<file path="src/rtl/wr_dest_pipe.sv">
// wr_dest_pipe: carries the EX-stage destination register and its RegWrite
// qualifier through EX/MEM and MEM/WB, and derives the ALU operand forwarding
// selects and the load-use stall from the tracked destinations.
//
// Optional feature macro: WR_DEST_STALL_CNT_EN
//   defined   -> stall_count counts load-use stall cycles (saturating)
//   undefined -> stall_count is tied to zero and no counter flops exist
module wr_dest_pipe (
    input  logic        clk,
    input  logic        rst_n,
    input  logic [4:0]  ex_wr_addr,
    input  logic        ex_reg_write,
    input  logic        ex_mem_read,
    input  logic [4:0]  ex_rs,
    input  logic [4:0]  ex_rt,
    input  logic [4:0]  id_rs,
    input  logic [4:0]  id_rt,
    input  logic        id_uses_rs,
    input  logic        id_uses_rt,
    input  logic        pipe_hold,
    input  logic        mem_flush,
    output logic [4:0]  mem_wr_addr,
    output logic        mem_reg_write,
    output logic [4:0]  wb_wr_addr,
    output logic        wb_reg_write,
    output logic [1:0]  fwd_a,
    output logic [1:0]  fwd_b,
    output logic        load_use_stall,
    output logic [15:0] stall_count
);

    localparam int unsigned AW = 5;
    localparam int unsigned FW = 2;
    localparam int unsigned CW = 16;

    localparam logic [FW-1:0] FWD_RF  = 2'b00;
    localparam logic [FW-1:0] FWD_MEM = 2'b10;
    localparam logic [FW-1:0] FWD_WB  = 2'b01;

    logic mem_eff;
    logic wb_eff;
    logic ex_eff;

    // EX/MEM and MEM/WB destination registers; hold beats flush
    always_ff @(posedge clk or negedge rst_n) begin
        if (!rst_n) begin
            mem_wr_addr   <= '0;
            mem_reg_write <= 1'b0;
            wb_wr_addr    <= '0;
            wb_reg_write  <= 1'b0;
        end else if (!pipe_hold) begin
            if (mem_flush) begin
                mem_wr_addr   <= '0;
                mem_reg_write <= 1'b0;
            end else begin
                mem_wr_addr   <= ex_wr_addr;
                mem_reg_write <= ex_reg_write;
            end
            wb_wr_addr   <= mem_wr_addr;
            wb_reg_write <= mem_reg_write;
        end
    end

    // Forwarding selects; $0 never forwards and the younger EX/MEM value wins
    always_comb begin
        mem_eff = mem_reg_write && (mem_wr_addr != AW'(0));
        wb_eff  = wb_reg_write  && (wb_wr_addr  != AW'(0));
        fwd_a   = FWD_RF;
        fwd_b   = FWD_RF;
        if (mem_eff && (mem_wr_addr == ex_rs)) begin
            fwd_a = FWD_MEM;
        end else if (wb_eff && (wb_wr_addr == ex_rs)) begin
            fwd_a = FWD_WB;
        end
        if (mem_eff && (mem_wr_addr == ex_rt)) begin
            fwd_b = FWD_MEM;
        end else if (wb_eff && (wb_wr_addr == ex_rt)) begin
            fwd_b = FWD_WB;
        end
    end

    // Load-use hazard: a load in EX targets a register the ID instruction reads
    always_comb begin
        ex_eff         = ex_reg_write && (ex_wr_addr != AW'(0));
        load_use_stall = ex_mem_read && ex_eff &&
                         ((id_uses_rs && (id_rs == ex_wr_addr)) ||
                          (id_uses_rt && (id_rt == ex_wr_addr)));
    end

`ifdef WR_DEST_STALL_CNT_EN
    logic [CW-1:0] stall_cnt_q;

    // Saturating count of stall cycles that actually advance the pipe
    always_ff @(posedge clk or negedge rst_n) begin
        if (!rst_n) begin
            stall_cnt_q <= '0;
        end else if (!pipe_hold && load_use_stall && (stall_cnt_q != {CW{1'b1}})) begin
            stall_cnt_q <= stall_cnt_q + CW'(1);
        end
    end

    assign stall_count = stall_cnt_q;
`else
    assign stall_count = CW'(0);
`endif

endmodule

</file>
<file path="config.mk">
export PLATFORM = ihp-sg13g2
export DESIGN_NAME = wr_dest_pipe
export DESIGN_NICKNAME = d
export VERILOG_FILES = /design/src/rtl/wr_dest_pipe.sv
export SDC_FILE = /design/constraint.sdc
export NUM_CORES = 1
export LEC_CHECK = 0
export BUFFER_PORTS_ARGS = -buffer_cell sg13g2_buf_4
export CAP_MARGIN = 20
export CORE_AREA = 17 17 80 83
export DETAILED_ROUTE_END_ITERATION = 8
export DIE_AREA = 0 0 97 100
export GPL_ROUTABILITY_DRIVEN = 1
export MAX_ROUTING_LAYER = Metal4
export PLACE_DENSITY = 0.77
export SLEW_MARGIN = 40
export SYNTH_ARGS = -nofsm -noshare
export SYNTH_HDL_FRONTEND = slang
export SYNTH_SLANG_ARGS = --single-unit
</file>
<file path="constraint.sdc">
create_clock -name clk -period 2.6 [get_ports clk]
set_clock_uncertainty 0.1 [all_clocks]
set_input_delay 0.52 -clock clk [delete_from_list [all_inputs] [get_ports clk]]
set_output_delay 0.52 -clock clk [all_outputs]
set_load 0.03 [all_outputs]
</file>
Word-level counts from Yosys, hierarchy flattened
Cells that the tools add are included.
{"block": "word_totals", "reg_bits": 12, "latchBits": 0, "mem_bits_rw": 0, "rom_bits": 0, "inputBits": 33, "output_inout_bits": 33, "mem_count": 0}
{"block": "classes", "n_addsub": 0, "mul": 0, "div_mod_pow": 0, "n_lt_le_gt_ge": 0, "eq_ne": 6, "shifts": 0, "muxes": 6, "bitwise": 0, "n_reduce_logical": 15}
{"cell": "$eq A5 B5 Y1", "n": 6}
{"cell": "$reduce_bool A5 Y1", "n": 3}
{"cell": "$logic_and A1 B1 Y1", "n": 11}
{"cell": "$mux W5", "n": 1}
{"cell": "$mux W2", "n": 2}
{"cell": "$mux W1", "n": 3}
{"cell": "$logic_or A1 B1 Y1", "n": 1}

Longest topological paths before layout
Gate-level depths: netlist of run 1.
{"block": "logic_depth", "depth_word": 5, "ltp_mapped": 4, "ltp_nobuf": 4}

Worst setup path after synthesis of run 1
Ideal clock, no wire load.
{"block": "synth_timing", "kind": "input to output", "startpoint": "input port ex_rs[2]", "endpoint": "output port fwd_a[0]", "t_arrival_ns": 1.508, "required_ns": 1.980, "slack_ns": 0.472, "path_stages": 4, "n_path_buf": 0, "cell_sequence": "xnor2_1 nand3_1 nor4_1 nor4_1"}
{"block": "synth_between", "elab_chain_len": 4}
{"element": "from (decl)", "line": "14", "rtl": "input logic [4:0] ex_rs,"}
{"element": "$eq A5 B5 Y1", "line": "72", "rtl": "end else if (wb_eff && (wb_wr_addr == ex_rs)) begin"}
{"element": "$logic_and A1 B1 Y1", "line": "72"}
{"element": "$mux W1", "line": "72"}
{"element": "$mux W2 *", "line": "70", "rtl": "if (mem_eff && (mem_wr_addr == ex_rs)) begin"}
{"element": "to (decl)", "line": "26", "rtl": "output logic [1:0] fwd_a,"}
Every way passes the cells marked *; elsewhere a longest branch is shown, timed or not.

Worst setup path after layout of run 1
{"block": "layout_timing", "startpoint": "input port ex_wr_addr[0]", "endpoint": "output port load_use_stall"}
{"block": "layout_between", "elab_chain_len": 4}
{"element": "from (decl)", "line": "11", "rtl": "input logic [4:0] ex_wr_addr,"}
{"element": "$eq A5 B5 Y1 (tied with other cells)", "line": "86", "rtl": "((id_uses_rs && (id_rs == ex_wr_addr)) ||"}
{"element": "$logic_and A1 B1 Y1, on equally long branches", "line": "86, 84, 87"}
{"element": "$logic_or A1 B1 Y1 or $logic_and A1 B1 Y1 (tied branches)", "line": "86, 85"}
{"element": "$logic_and A1 B1 Y1 *", "line": "85", "rtl": "load_use_stall = ex_mem_read && ex_eff &&"}
{"element": "to (decl)", "line": "28", "rtl": "output logic load_use_stall,"}
Marked as above.

==> impl_metrics.json, run 1 <==
{
  "rows": 16,
  "clk_path_buf_depth": 2,
  "yosysTopAreaCell": "dfrbpq_1",
  "setup_slack_ns": 0.670,
  "layout_min_cycle_time_ns": 1.93,
  "h-tree-depth": 1,
  "clock_latency_ns": 0.16,
  "antenna_found_initial": 0,
  "endpoint_kind": "output pin",
  "synth.most_common_cell": "xor2_1",
  "wl_metal2_um": 1820,
  "reg2reg_from": "mem_wr_addr[2]",
  "holdPathEnd": "mem_reg_write",
  "critPathKind": "input pin to output pin",
  "multi_input_area_um2": 905,
  "cts_tree": "done",
  "grt_pass1_wl_um": 6540,
  "grt_max_degree": 9,
  "io_buffers": 49,
  "hold_class": "flip-flop to flip-flop",
  "hpwl_um": 3730,
  "grt_use_total": 0.0897,
  "synth-seq-cells": 12,
  "slowest_stage": "a221oi_1",
  "synth_ff_type": "dfrbpq_1",
  "worstHoldStart": "mem_reg_write",
  "antenna_cells": 0,
  "dr_wl_metal4_um": 64,
  "drive_gt1_frac": 0.338,
  "clkTransAtPathRegs_ns": 0.06,
  "avgViaCountPerCell": 5.39,
  "root_buffer": "buf_2",
  "netlist_top_cells_count": "xor2_1 (22), buf_1 (17), dfrbpq_1 (12), xnor2_1 (8)",
  "vias": 847,
  "layout.area.seq_um2": 588,
  "wl_metal3_um": 2330,
  "grt_overflow_total": 0,
  "dieArea_um2": 9700,
  "dr.first_iter.drc_count": 72,
  "path_max_fanout": 4,
  "status": "finished clean",
  "rsz0062_at_grt": "no",
  "ios": 66,
  "crit_required_ns": 1.98,
  "synth_cell_type_count": 18,
  "ant_nets": 0,
  "syn_inst": 104,
  "n_fill_cell": 202,
  "syn-cell-area_um2": 1640,
  "highest_layer": "Metal4",
  "synth_area_leaders": "dfrbpq_1 (36%), xor2_1 (19%), buf_1 (7.5%)",
  "totalWireLength_um": 4210,
  "drv_fanout": 0,
  "core_area_um2": 3770,
  "wl_per_cell_um": 26.8,
  "period_share": 0.742,
  "grt_pass1_vias": 925,
  "p_per_area_nw_per_um2": 203,
  "postCtsHoldBufs": 0,
  "nets": 192,
  "crit_arrival_ns": 1.31,
  "r2r-end": "wb_wr_addr[2]",
  "clock-sinks": 12,
  "tap_cells": 0,
  "die_h_um": 100,
  "max_stage_delay_ns": 0.19,
  "power.leakage_nw": 106,
  "area_delta_synth_final_pct": 45.4,
  "cts_resized": 0,
  "max_freq_mhz": 518,
  "min_path_cells": 2,
  "cts_setup_buffers": 0,
  "die_w_um": 97,
  "crit_path_cell_trace": "buf_4, xor2_1, nor4_1, nand3_1, a221oi_1, buf_4",
  "r2r_cells": 1,
  "setup_tns_ns": 0,
  "seq_area_frac_synth": 0.359,
  "drv_cap": 0,
  "maxSlewViolCount": 0,
  "ir_drop_uv": 1430,
  "reg2reg_slack_ns": 1.97,
  "power_mw": 0.483,
  "yosys.area.top_type_share": 0.359,
  "relSlewSlack": 0.896,
  "crit_path_frequent_cell": "buf_4",
  "cts_buffers": 3,
  "drc": 0,
  "hold_viol_final": 0,
  "start_util": 0.434,
  "start_kind": "input pin",
  "hold_ws_ns": 0.231,
  "dp_slack_ns": 0.681,
  "ys_warn_count": 1,
  "syn_area_per_cell_um2": 15.8,
  "tightest_slew_ns": 0.261,
  "gp_congestion": 0.761,
  "drt-pass1-iter-count": 4,
  "setup_viol_count_final": 0
}
-- power breakdown --
part           internal [mW]  total [mW]  switching (mW)
clock network         0.0230      0.0563          0.0332
logic                 0.0722       0.141          0.0689
registers              0.269       0.286          0.0173
-- critical path, delay by kind of cell --
family	cells	cell delay [ns]
AND/OR/NAND/NOR	2	0.27
XOR/XNOR	1	0.11
buffers and inverters	2	0.23
AO/OA/AOI/OAI	1	0.19
-- area by class of cell --
| type | instances | share of cell area |
|---|---|---|
| tie | 16 | 0.0487 |
| inverter | 1 | 0.00228 |
| clock buffer | 3 | 0.0114 |
| timing repair buffer | 53 | 0.311 |
| multi-input combinational | 72 | 0.380 |
| sequential | 12 | 0.247 |
-- cells by family (layout without fill, tap and decap cells) --
logic type | count (synthesis) | in the layout | share of synthesized area
and+or+nand+nor | 27 | 27 | 0.164
buffers and inverters | 19 | 57 | 0.0842
AOI/OAI and AO/OA | 9 | 9 | 0.0554
muxes | 6 | 6 | 0.0676
other | 1 | 16 | 0.00443
xor gates and xnor gates | 30 | 30 | 0.266
DFF | 12 | 12 | 0.359
-- routing by layer --
metal	global-route usage	vias up
Metal5	-	-
Metal4	0.00107	0
Metal3	0.107	14
Metal2	0.153	393
Metal1	-	440
-- cell usage in the layout (no fill, tap or decap) --
cell type  synthesis  routed
xor2_1            22      22
nand3_1            4       4
o21ai_1            7       7
dfrbpq_1          12      12
nor4_1             7       7
or4_1              4       4
nor3_1             1       1
buf_1             17       4
xnor2_1            8       8
buf_4              0      49
a221oi_1           1       1
tielo              1      16
a21o_1             1       1
nand2b_1           5       5
mux2_2             1       1
mux2_1             5       5
inv_1              1       1
buf_2              1       3
nand2_1            6       6
-- flip-flops by register name, summed over array words and instances (netlist names) --
signal	cells
wb_reg_write	1
mem_reg_write	1
mem_wr_addr	5
wb_wr_addr	5
-- how the worst max path moves through the flow --
| stage | start | end | cells after the start |
|---|---|---|---|
| after floorplan | ex_rs[2] | fwd_a[0] | 4 |
| final | ex_wr_addr[0] | load_use_stall | 6 |
| after detailed placement | ex_wr_addr[0] | load_use_stall | 6 |
| after global placement | ex_wr_addr[0] | load_use_stall | 6 |
| after CTS | ex_wr_addr[0] | load_use_stall | 6 |
| after global routing | mem_wr_addr[2] | fwd_a[0] | 5 |
-- stage by stage --
stage	area [µm²]	instances	utilization
3_5_place_dp	2360	154	0.624
6_report	2380	157	0.631
3_3_place_gp	2360	154	0.624
4_1_cts	2380	157	0.631
5_1_grt	2380	157	0.631
2_1_floorplan	1750	119	-
Note: power is estimated with default switching activity, not from simulation.
==> run 2: changes to the inputs <==
--- a/config.mk
+++ b/config.mk
@@ -7,12 +7,12 @@
 export LEC_CHECK = 0
 export BUFFER_PORTS_ARGS = -buffer_cell sg13g2_buf_4
 export CAP_MARGIN = 20
-export CORE_AREA = 17 17 80 83
+export CORE_AREA = 17 17 83 86
 export DETAILED_ROUTE_END_ITERATION = 8
-export DIE_AREA = 0 0 97 100
+export DIE_AREA = 0 0 100 103
 export GPL_ROUTABILITY_DRIVEN = 1
 export MAX_ROUTING_LAYER = Metal4
-export PLACE_DENSITY = 0.77
+export PLACE_DENSITY = 0.74
 export SLEW_MARGIN = 40
 export SYNTH_ARGS = -nofsm -noshare
 export SYNTH_HDL_FRONTEND = slang
==> constraint.sdc (replaced) <==
create_clock -name clk -period 1.7 [get_ports clk]
set_clock_uncertainty 0.1 [all_clocks]
set_input_delay 0.34 -clock clk [delete_from_list [all_inputs] [get_ports clk]]
set_output_delay 0.34 -clock clk [all_outputs]
set_load 0.03 [all_outputs]
==> run 2 against run 1 <==
Critical path depth decreased by 1; cell count increased by 1.3%; sequential power increased by 53%; register-to-register slack got worse by 0.89 ns; global-route usage decreased by 0.71 points; combinational power increased by 60%; die area increased by 6.2%; core utilization decreased by 4.6 points; critical path type is now flip-flop to output pin; largest cell class unchanged.
==> impl_metrics.json, run 2 (synthesis gave the netlist of run 1 again) <==
{
  "status": "finished clean",
  "endpoint_kind": "output pin",
  "hpwl_um": 3750,
  "nets": 194,
  "dr.first_iter.drc_count": 48,
  "ios": 66,
  "max_freq_mhz": 616,
  "placed_cells": 153,
  "power.leakage_nw": 129,
  "setup_tns_ns": 0,
  "die_h_um": 103,
  "cts_tree": "done",
  "vias": 835,
  "maxSlewViolCount": 0,
  "p_per_area_nw_per_um2": 306,
  "core_area_um2": 4190,
  "final_util": 0.585,
  "grt_overflow_total": 0,
  "seqPwrFrac": 0.584,
  "p_clk_frac": 0.117,
  "cts_buffers": 3,
  "layout.area.seq_um2": 599,
  "avgViaCountPerCell": 5.25,
  "layout_min_cycle_time_ns": 1.62,
  "drc": 0,
  "drt-pass1-iter-count": 4,
  "switchingPower_mw": 0.189,
  "p_comb_frac": 0.299,
  "grt_pass1_wl_um": 6650,
  "drv_cap": 0,
  "gp_congestion": 0.801,
  "swShare": 0.251,
  "hold_ws_ns": 0.225,
  "final_cell_mix": "buf_4 (49), xor2_1 (22), tielo (16), xnor2_1 (8), o21ai_1 (7)",
  "p_int_mw": 0.562,
  "grt_pass1_vias": 903,
  "period_share": 0.954,
  "rows": 17,
  "io_buffers": 49,
  "crit_arrival_ns": 1.18,
  "multi_input_area_um2": 949,
  "h-tree-depth": 1,
  "layout.cells.most_common": "buf_4",
  "clk_path_buf_depth": 2,
  "critPathKind": "flip-flop to output pin",
  "tightest_slew_ns": 0.219,
  "setup_viol_count_final": 0,
  "totalWireLength_um": 4380,
  "grt_use_total": 0.0827,
  "antenna_found_initial": 0,
  "reg_top3": "mem_wr_addr x5, wb_wr_addr x5",
  "stdcell_count": 159,
  "start_kind": "flip-flop",
  "power_mw": 0.751,
  "hold_viol_final": 0,
  "clock-sinks": 12,
  "clock_latency_ns": 0.17,
  "wl_per_cell_um": 27.5,
  "tap_cells": 0,
  "root_buffer": "buf_2",
  "path_max_fanout": 6,
  "area_delta_synth_final_pct": 49.7,
  "hold_class": "flip-flop to flip-flop",
  "grt_max_degree": 9,
  "ir_drop_uv": 1840,
  "antenna_cells": 0,
  "relSlewSlack": 0.912,
  "n_fill_cell": 226,
  "clkTransAtPathRegs_ns": 0.07,
  "start_util": 0.391,
  "die_w_um": 100,
  "dieArea_um2": 10300,
  "drv_fanout": 0,
  "ant_nets": 0,
  "crit_required_ns": 1.26,
  "drive_gt1_frac": 0.403
}
-- run 2: cell type report --
type	instances	area share
Inverter	1	0.00222
Clock buffer	3	0.0111
Sequential cell	12	0.244
Multi-Input combinational cell	72	0.387
Timing Repair Buffer	55	0.308
Tie cell	16	0.0473
-- run 2: power groups by stage --
| stage | clock network (mW) | registers [mW] | logic [mW] |
|---|---|---|---|
| 2_1_floorplan | 0 | 0.460 | 0.0988 |
| 3_3_place_gp | 0 | 0.443 | 0.211 |
| 5_1_grt | 0.104 | 0.442 | 0.242 |
| 3_5_place_dp | 0 | 0.444 | 0.213 |
| 4_1_cts | 0.0899 | 0.438 | 0.213 |
| 6_report | 0.0877 | 0.439 | 0.225 |
-- run 2: per-layer routing --
layer	vias up	track usage	wire length (µm)
Metal5	-	-	0
Metal4	0	0	60
Metal3	10	0.0958	2210
Metal2	382	0.149	2110
Metal1	443	-	-
-- run 2: what timing repair did --
item                                    in CTS  in global routing
endpoints found under the setup margin       0                  2
hold buffers                                 0                  0
resized for setup                            0                 10
setup buffers                                0                  3
-- run 2: path summary, 6_finish.rpt --
kind,start,endpoint,slack [ns],cells past startpoint
worst max-delay path,mem_wr_addr[4],fwd_b[0],0.08,5
worst min-delay path,mem_reg_write,mem_reg_write,0.23,2
worst max register to register,mem_wr_addr[1],mem_wr_addr[1],1.08,3
worst min register to register,mem_reg_write,mem_reg_write,0.23,2
max in group asynchronous,rst_n,wb_reg_write,0.95,2
min in group asynchronous,rst_n,mem_wr_addr[1],0.26,1
-- run 2: stage by stage --
step / area (µm²) / setup slack, ns
floorplan: 1750 / -0.0930
global placement: 2350 / 0.179
detailed placement: 2350 / 0.104
CTS: 2380 / 0.0106
global route: 2450 / -0.0175
finish: 2450 / 0.0774
-- run 2: critical path, stage by stage, from the launching register on --
cell and delay (ns):
dfrbpq_2 0.23, or4_1 0.20, o21ai_1 0.19, nor4_2 0.10, nor4_2 0.15, buf_4 0.14
==> run 3: changes to the inputs <==
--- a/config.mk
+++ b/config.mk
@@ -7,9 +7,11 @@
 export LEC_CHECK = 0
 export BUFFER_PORTS_ARGS = -buffer_cell sg13g2_buf_4
 export CAP_MARGIN = 20
-export CORE_AREA = 17 17 83 86
+export CELL_PAD_IN_SITES_DETAIL_PLACEMENT = 1
+export CELL_PAD_IN_SITES_GLOBAL_PLACEMENT = 1
+export CORE_AREA = 17 17 94 97
 export DETAILED_ROUTE_END_ITERATION = 8
-export DIE_AREA = 0 0 100 103
+export DIE_AREA = 0 0 111 114
 export GPL_ROUTABILITY_DRIVEN = 1
 export MAX_ROUTING_LAYER = Metal4
 export PLACE_DENSITY = 0.74
==> run 3 against run 2 <==
Cell count grew 1.3%; worst setup slack gained 0.0065 ns; combinational power is essentially flat; routed wire length grew 8.0%; flip-flop and latch count is the same; die area grew 23%; hold slack lost 0.0070 ns; non-clock buffer count grew 2.
==> impl_metrics.json, run 3 (synthesis gave the netlist of run 1 again) <==
{
  "status": "finished clean",
  "root_buffer": "buf_4",
  "finish.instance_area_um2": 2480,
  "p_clk_frac": 0.150,
  "layout_min_cycle_time_ns": 1.62,
  "rows": 20,
  "p_comb_frac": 0.288,
  "layout.cells.most_common": "buf_4",
  "dieArea_um2": 12700,
  "grt_max_degree": 9,
  "power_mw": 0.786,
  "drv_cap": 0,
  "clock-sinks": 12,
  "io_buffers": 49,
  "tap_cells": 0,
  "clock_latency_ns": 0.17,
  "grt_overflow_total": 0,
  "p_per_area_nw_per_um2": 316,
  "wl_metal3_um": 2500,
  "endpoint_kind": "output pin",
  "tightest_slew_ns": 0.227,
  "reg_top3": "mem_wr_addr x5, wb_wr_addr x5",
  "cts_tree": "done",
  "drc": 0,
  "hold_viol_final": 0,
  "rsz0062_at_grt": "no",
  "dr.first_iter.drc_count": 59,
  "swShare": 0.243,
  "grt_pass1_wl_um": 7040,
  "h-tree-depth": 1,
  "area_delta_synth_final_pct": 51.6,
  "grt_use_total": 0.0734,
  "critPathKind": "flip-flop to output pin",
  "placed_cells": 153,
  "antenna_found_initial": 0,
  "die_h_um": 114,
  "wl_per_cell_um": 29.4,
  "setup_slack_ns": 0.0839,
  "stdcell_count": 161,
  "maxSlewViolCount": 0,
  "setup_viol_count_final": 0,
  "clkTransAtPathRegs_ns": 0.04,
  "crit_arrival_ns": 1.18,
  "antenna_cells": 0,
  "start_kind": "flip-flop",
  "vias": 830,
  "relSlewSlack": 0.910,
  "gp_congestion": 0.761,
  "grt_pass1_vias": 936,
  "dp_slack_ns": 0.0748,
  "clk_path_buf_depth": 2,
  "hold_ws_ns": 0.218,
  "start_util": 0.284,
  "ir_drop_uv": 1420,
  "seqPwrFrac": 0.562,
  "path_max_fanout": 5,
  "setup_tns_ns": 0,
  "drv_fanout": 0,
  "hold_class": "flip-flop to flip-flop",
  "hpwl_um": 4150,
  "final_util": 0.431,
  "ios": 66,
  "wl_metal2_um": 2120,
  "dpl_cell_area_um2": 2350,
  "totalWireLength_um": 4730,
  "crit_required_ns": 1.26,
  "max_freq_mhz": 619,
  "core_area_um2": 5770,
  "nets": 196,
  "die_w_um": 111,
  "ant_nets": 0,
  "switchingPower_mw": 0.191,
  "period_share": 0.951,
  "avgViaCountPerCell": 5.16,
  "cts_buffers": 3,
  "postCtsHoldBufs": 0,
  "drive_gt1_frac": 0.398,
  "n_fill_cell": 412,
  "drt-pass1-iter-count": 5,
  "final_cell_mix": "buf_4 (52), xor2_1 (22), tielo (16), xnor2_1 (8)",
  "power.leakage_nw": 209,
  "p_int_mw": 0.595,
  "dr_wl_metal4_um": 106
}
[run 3: cell types whose count changed in the layout (fill, tap and decap cells not counted), sizes merged]
cell,previous run,this run
buf,58,60
[run 3: per-layer routing]
metal	GRT usage	share of wire	vias up
Metal5	-	0	-
Metal1	-	-	447
Metal4	0.000785	0.022	0
Metal3	0.0918	0.53	18
Metal2	0.121	0.45	365
[run 3: power by group through the flow]
stage               combinational [mW]  sequential, mW  clock (mW)
global placement                 0.211           0.445           0
global route                     0.244           0.446       0.133
detailed placement               0.214           0.446           0
finish                           0.226           0.442       0.118
CTS                              0.220           0.442       0.122
floorplan                       0.0988           0.460           0
[run 3: layout make-up]
class	instances	area, µm²	share of cell area
timing repair buffer	57	771	0.310
tie	16	116	0.0467
clock buffer	3	43.5	0.0175
sequential	12	599	0.241
multi-input combinational	72	949	0.382
inverter	1	5.44	0.00219
[run 3: what timing repair did]
action,4_1_cts,5_1_grt
setup buffers,1,4
endpoints found under the setup margin,2,2
resized for setup,3,7
pin swaps,1,1
[run 3: final timing paths]
kind                                start              to  slack, ns  cells past startpoint
max                         wb_wr_addr[4]        fwd_a[0]       0.08                      5
min                         mem_reg_write   mem_reg_write       0.22                      2
max reg2reg                mem_wr_addr[2]   wb_wr_addr[2]       1.04                      2
min reg2reg                 mem_reg_write   mem_reg_write       0.22                      2
max in group asynchronous           rst_n    wb_reg_write       0.95                      2
min in group asynchronous           rst_n  mem_wr_addr[2]       0.26                      1
[run 3: worst max-delay path, cell delays in order (launching register included)]
cell,delay [ns]
dfrbpq_1,0.26
or4_1,0.13
o21ai_1,0.08
or4_1,0.23
nor4_2,0.16
buf_4,0.15
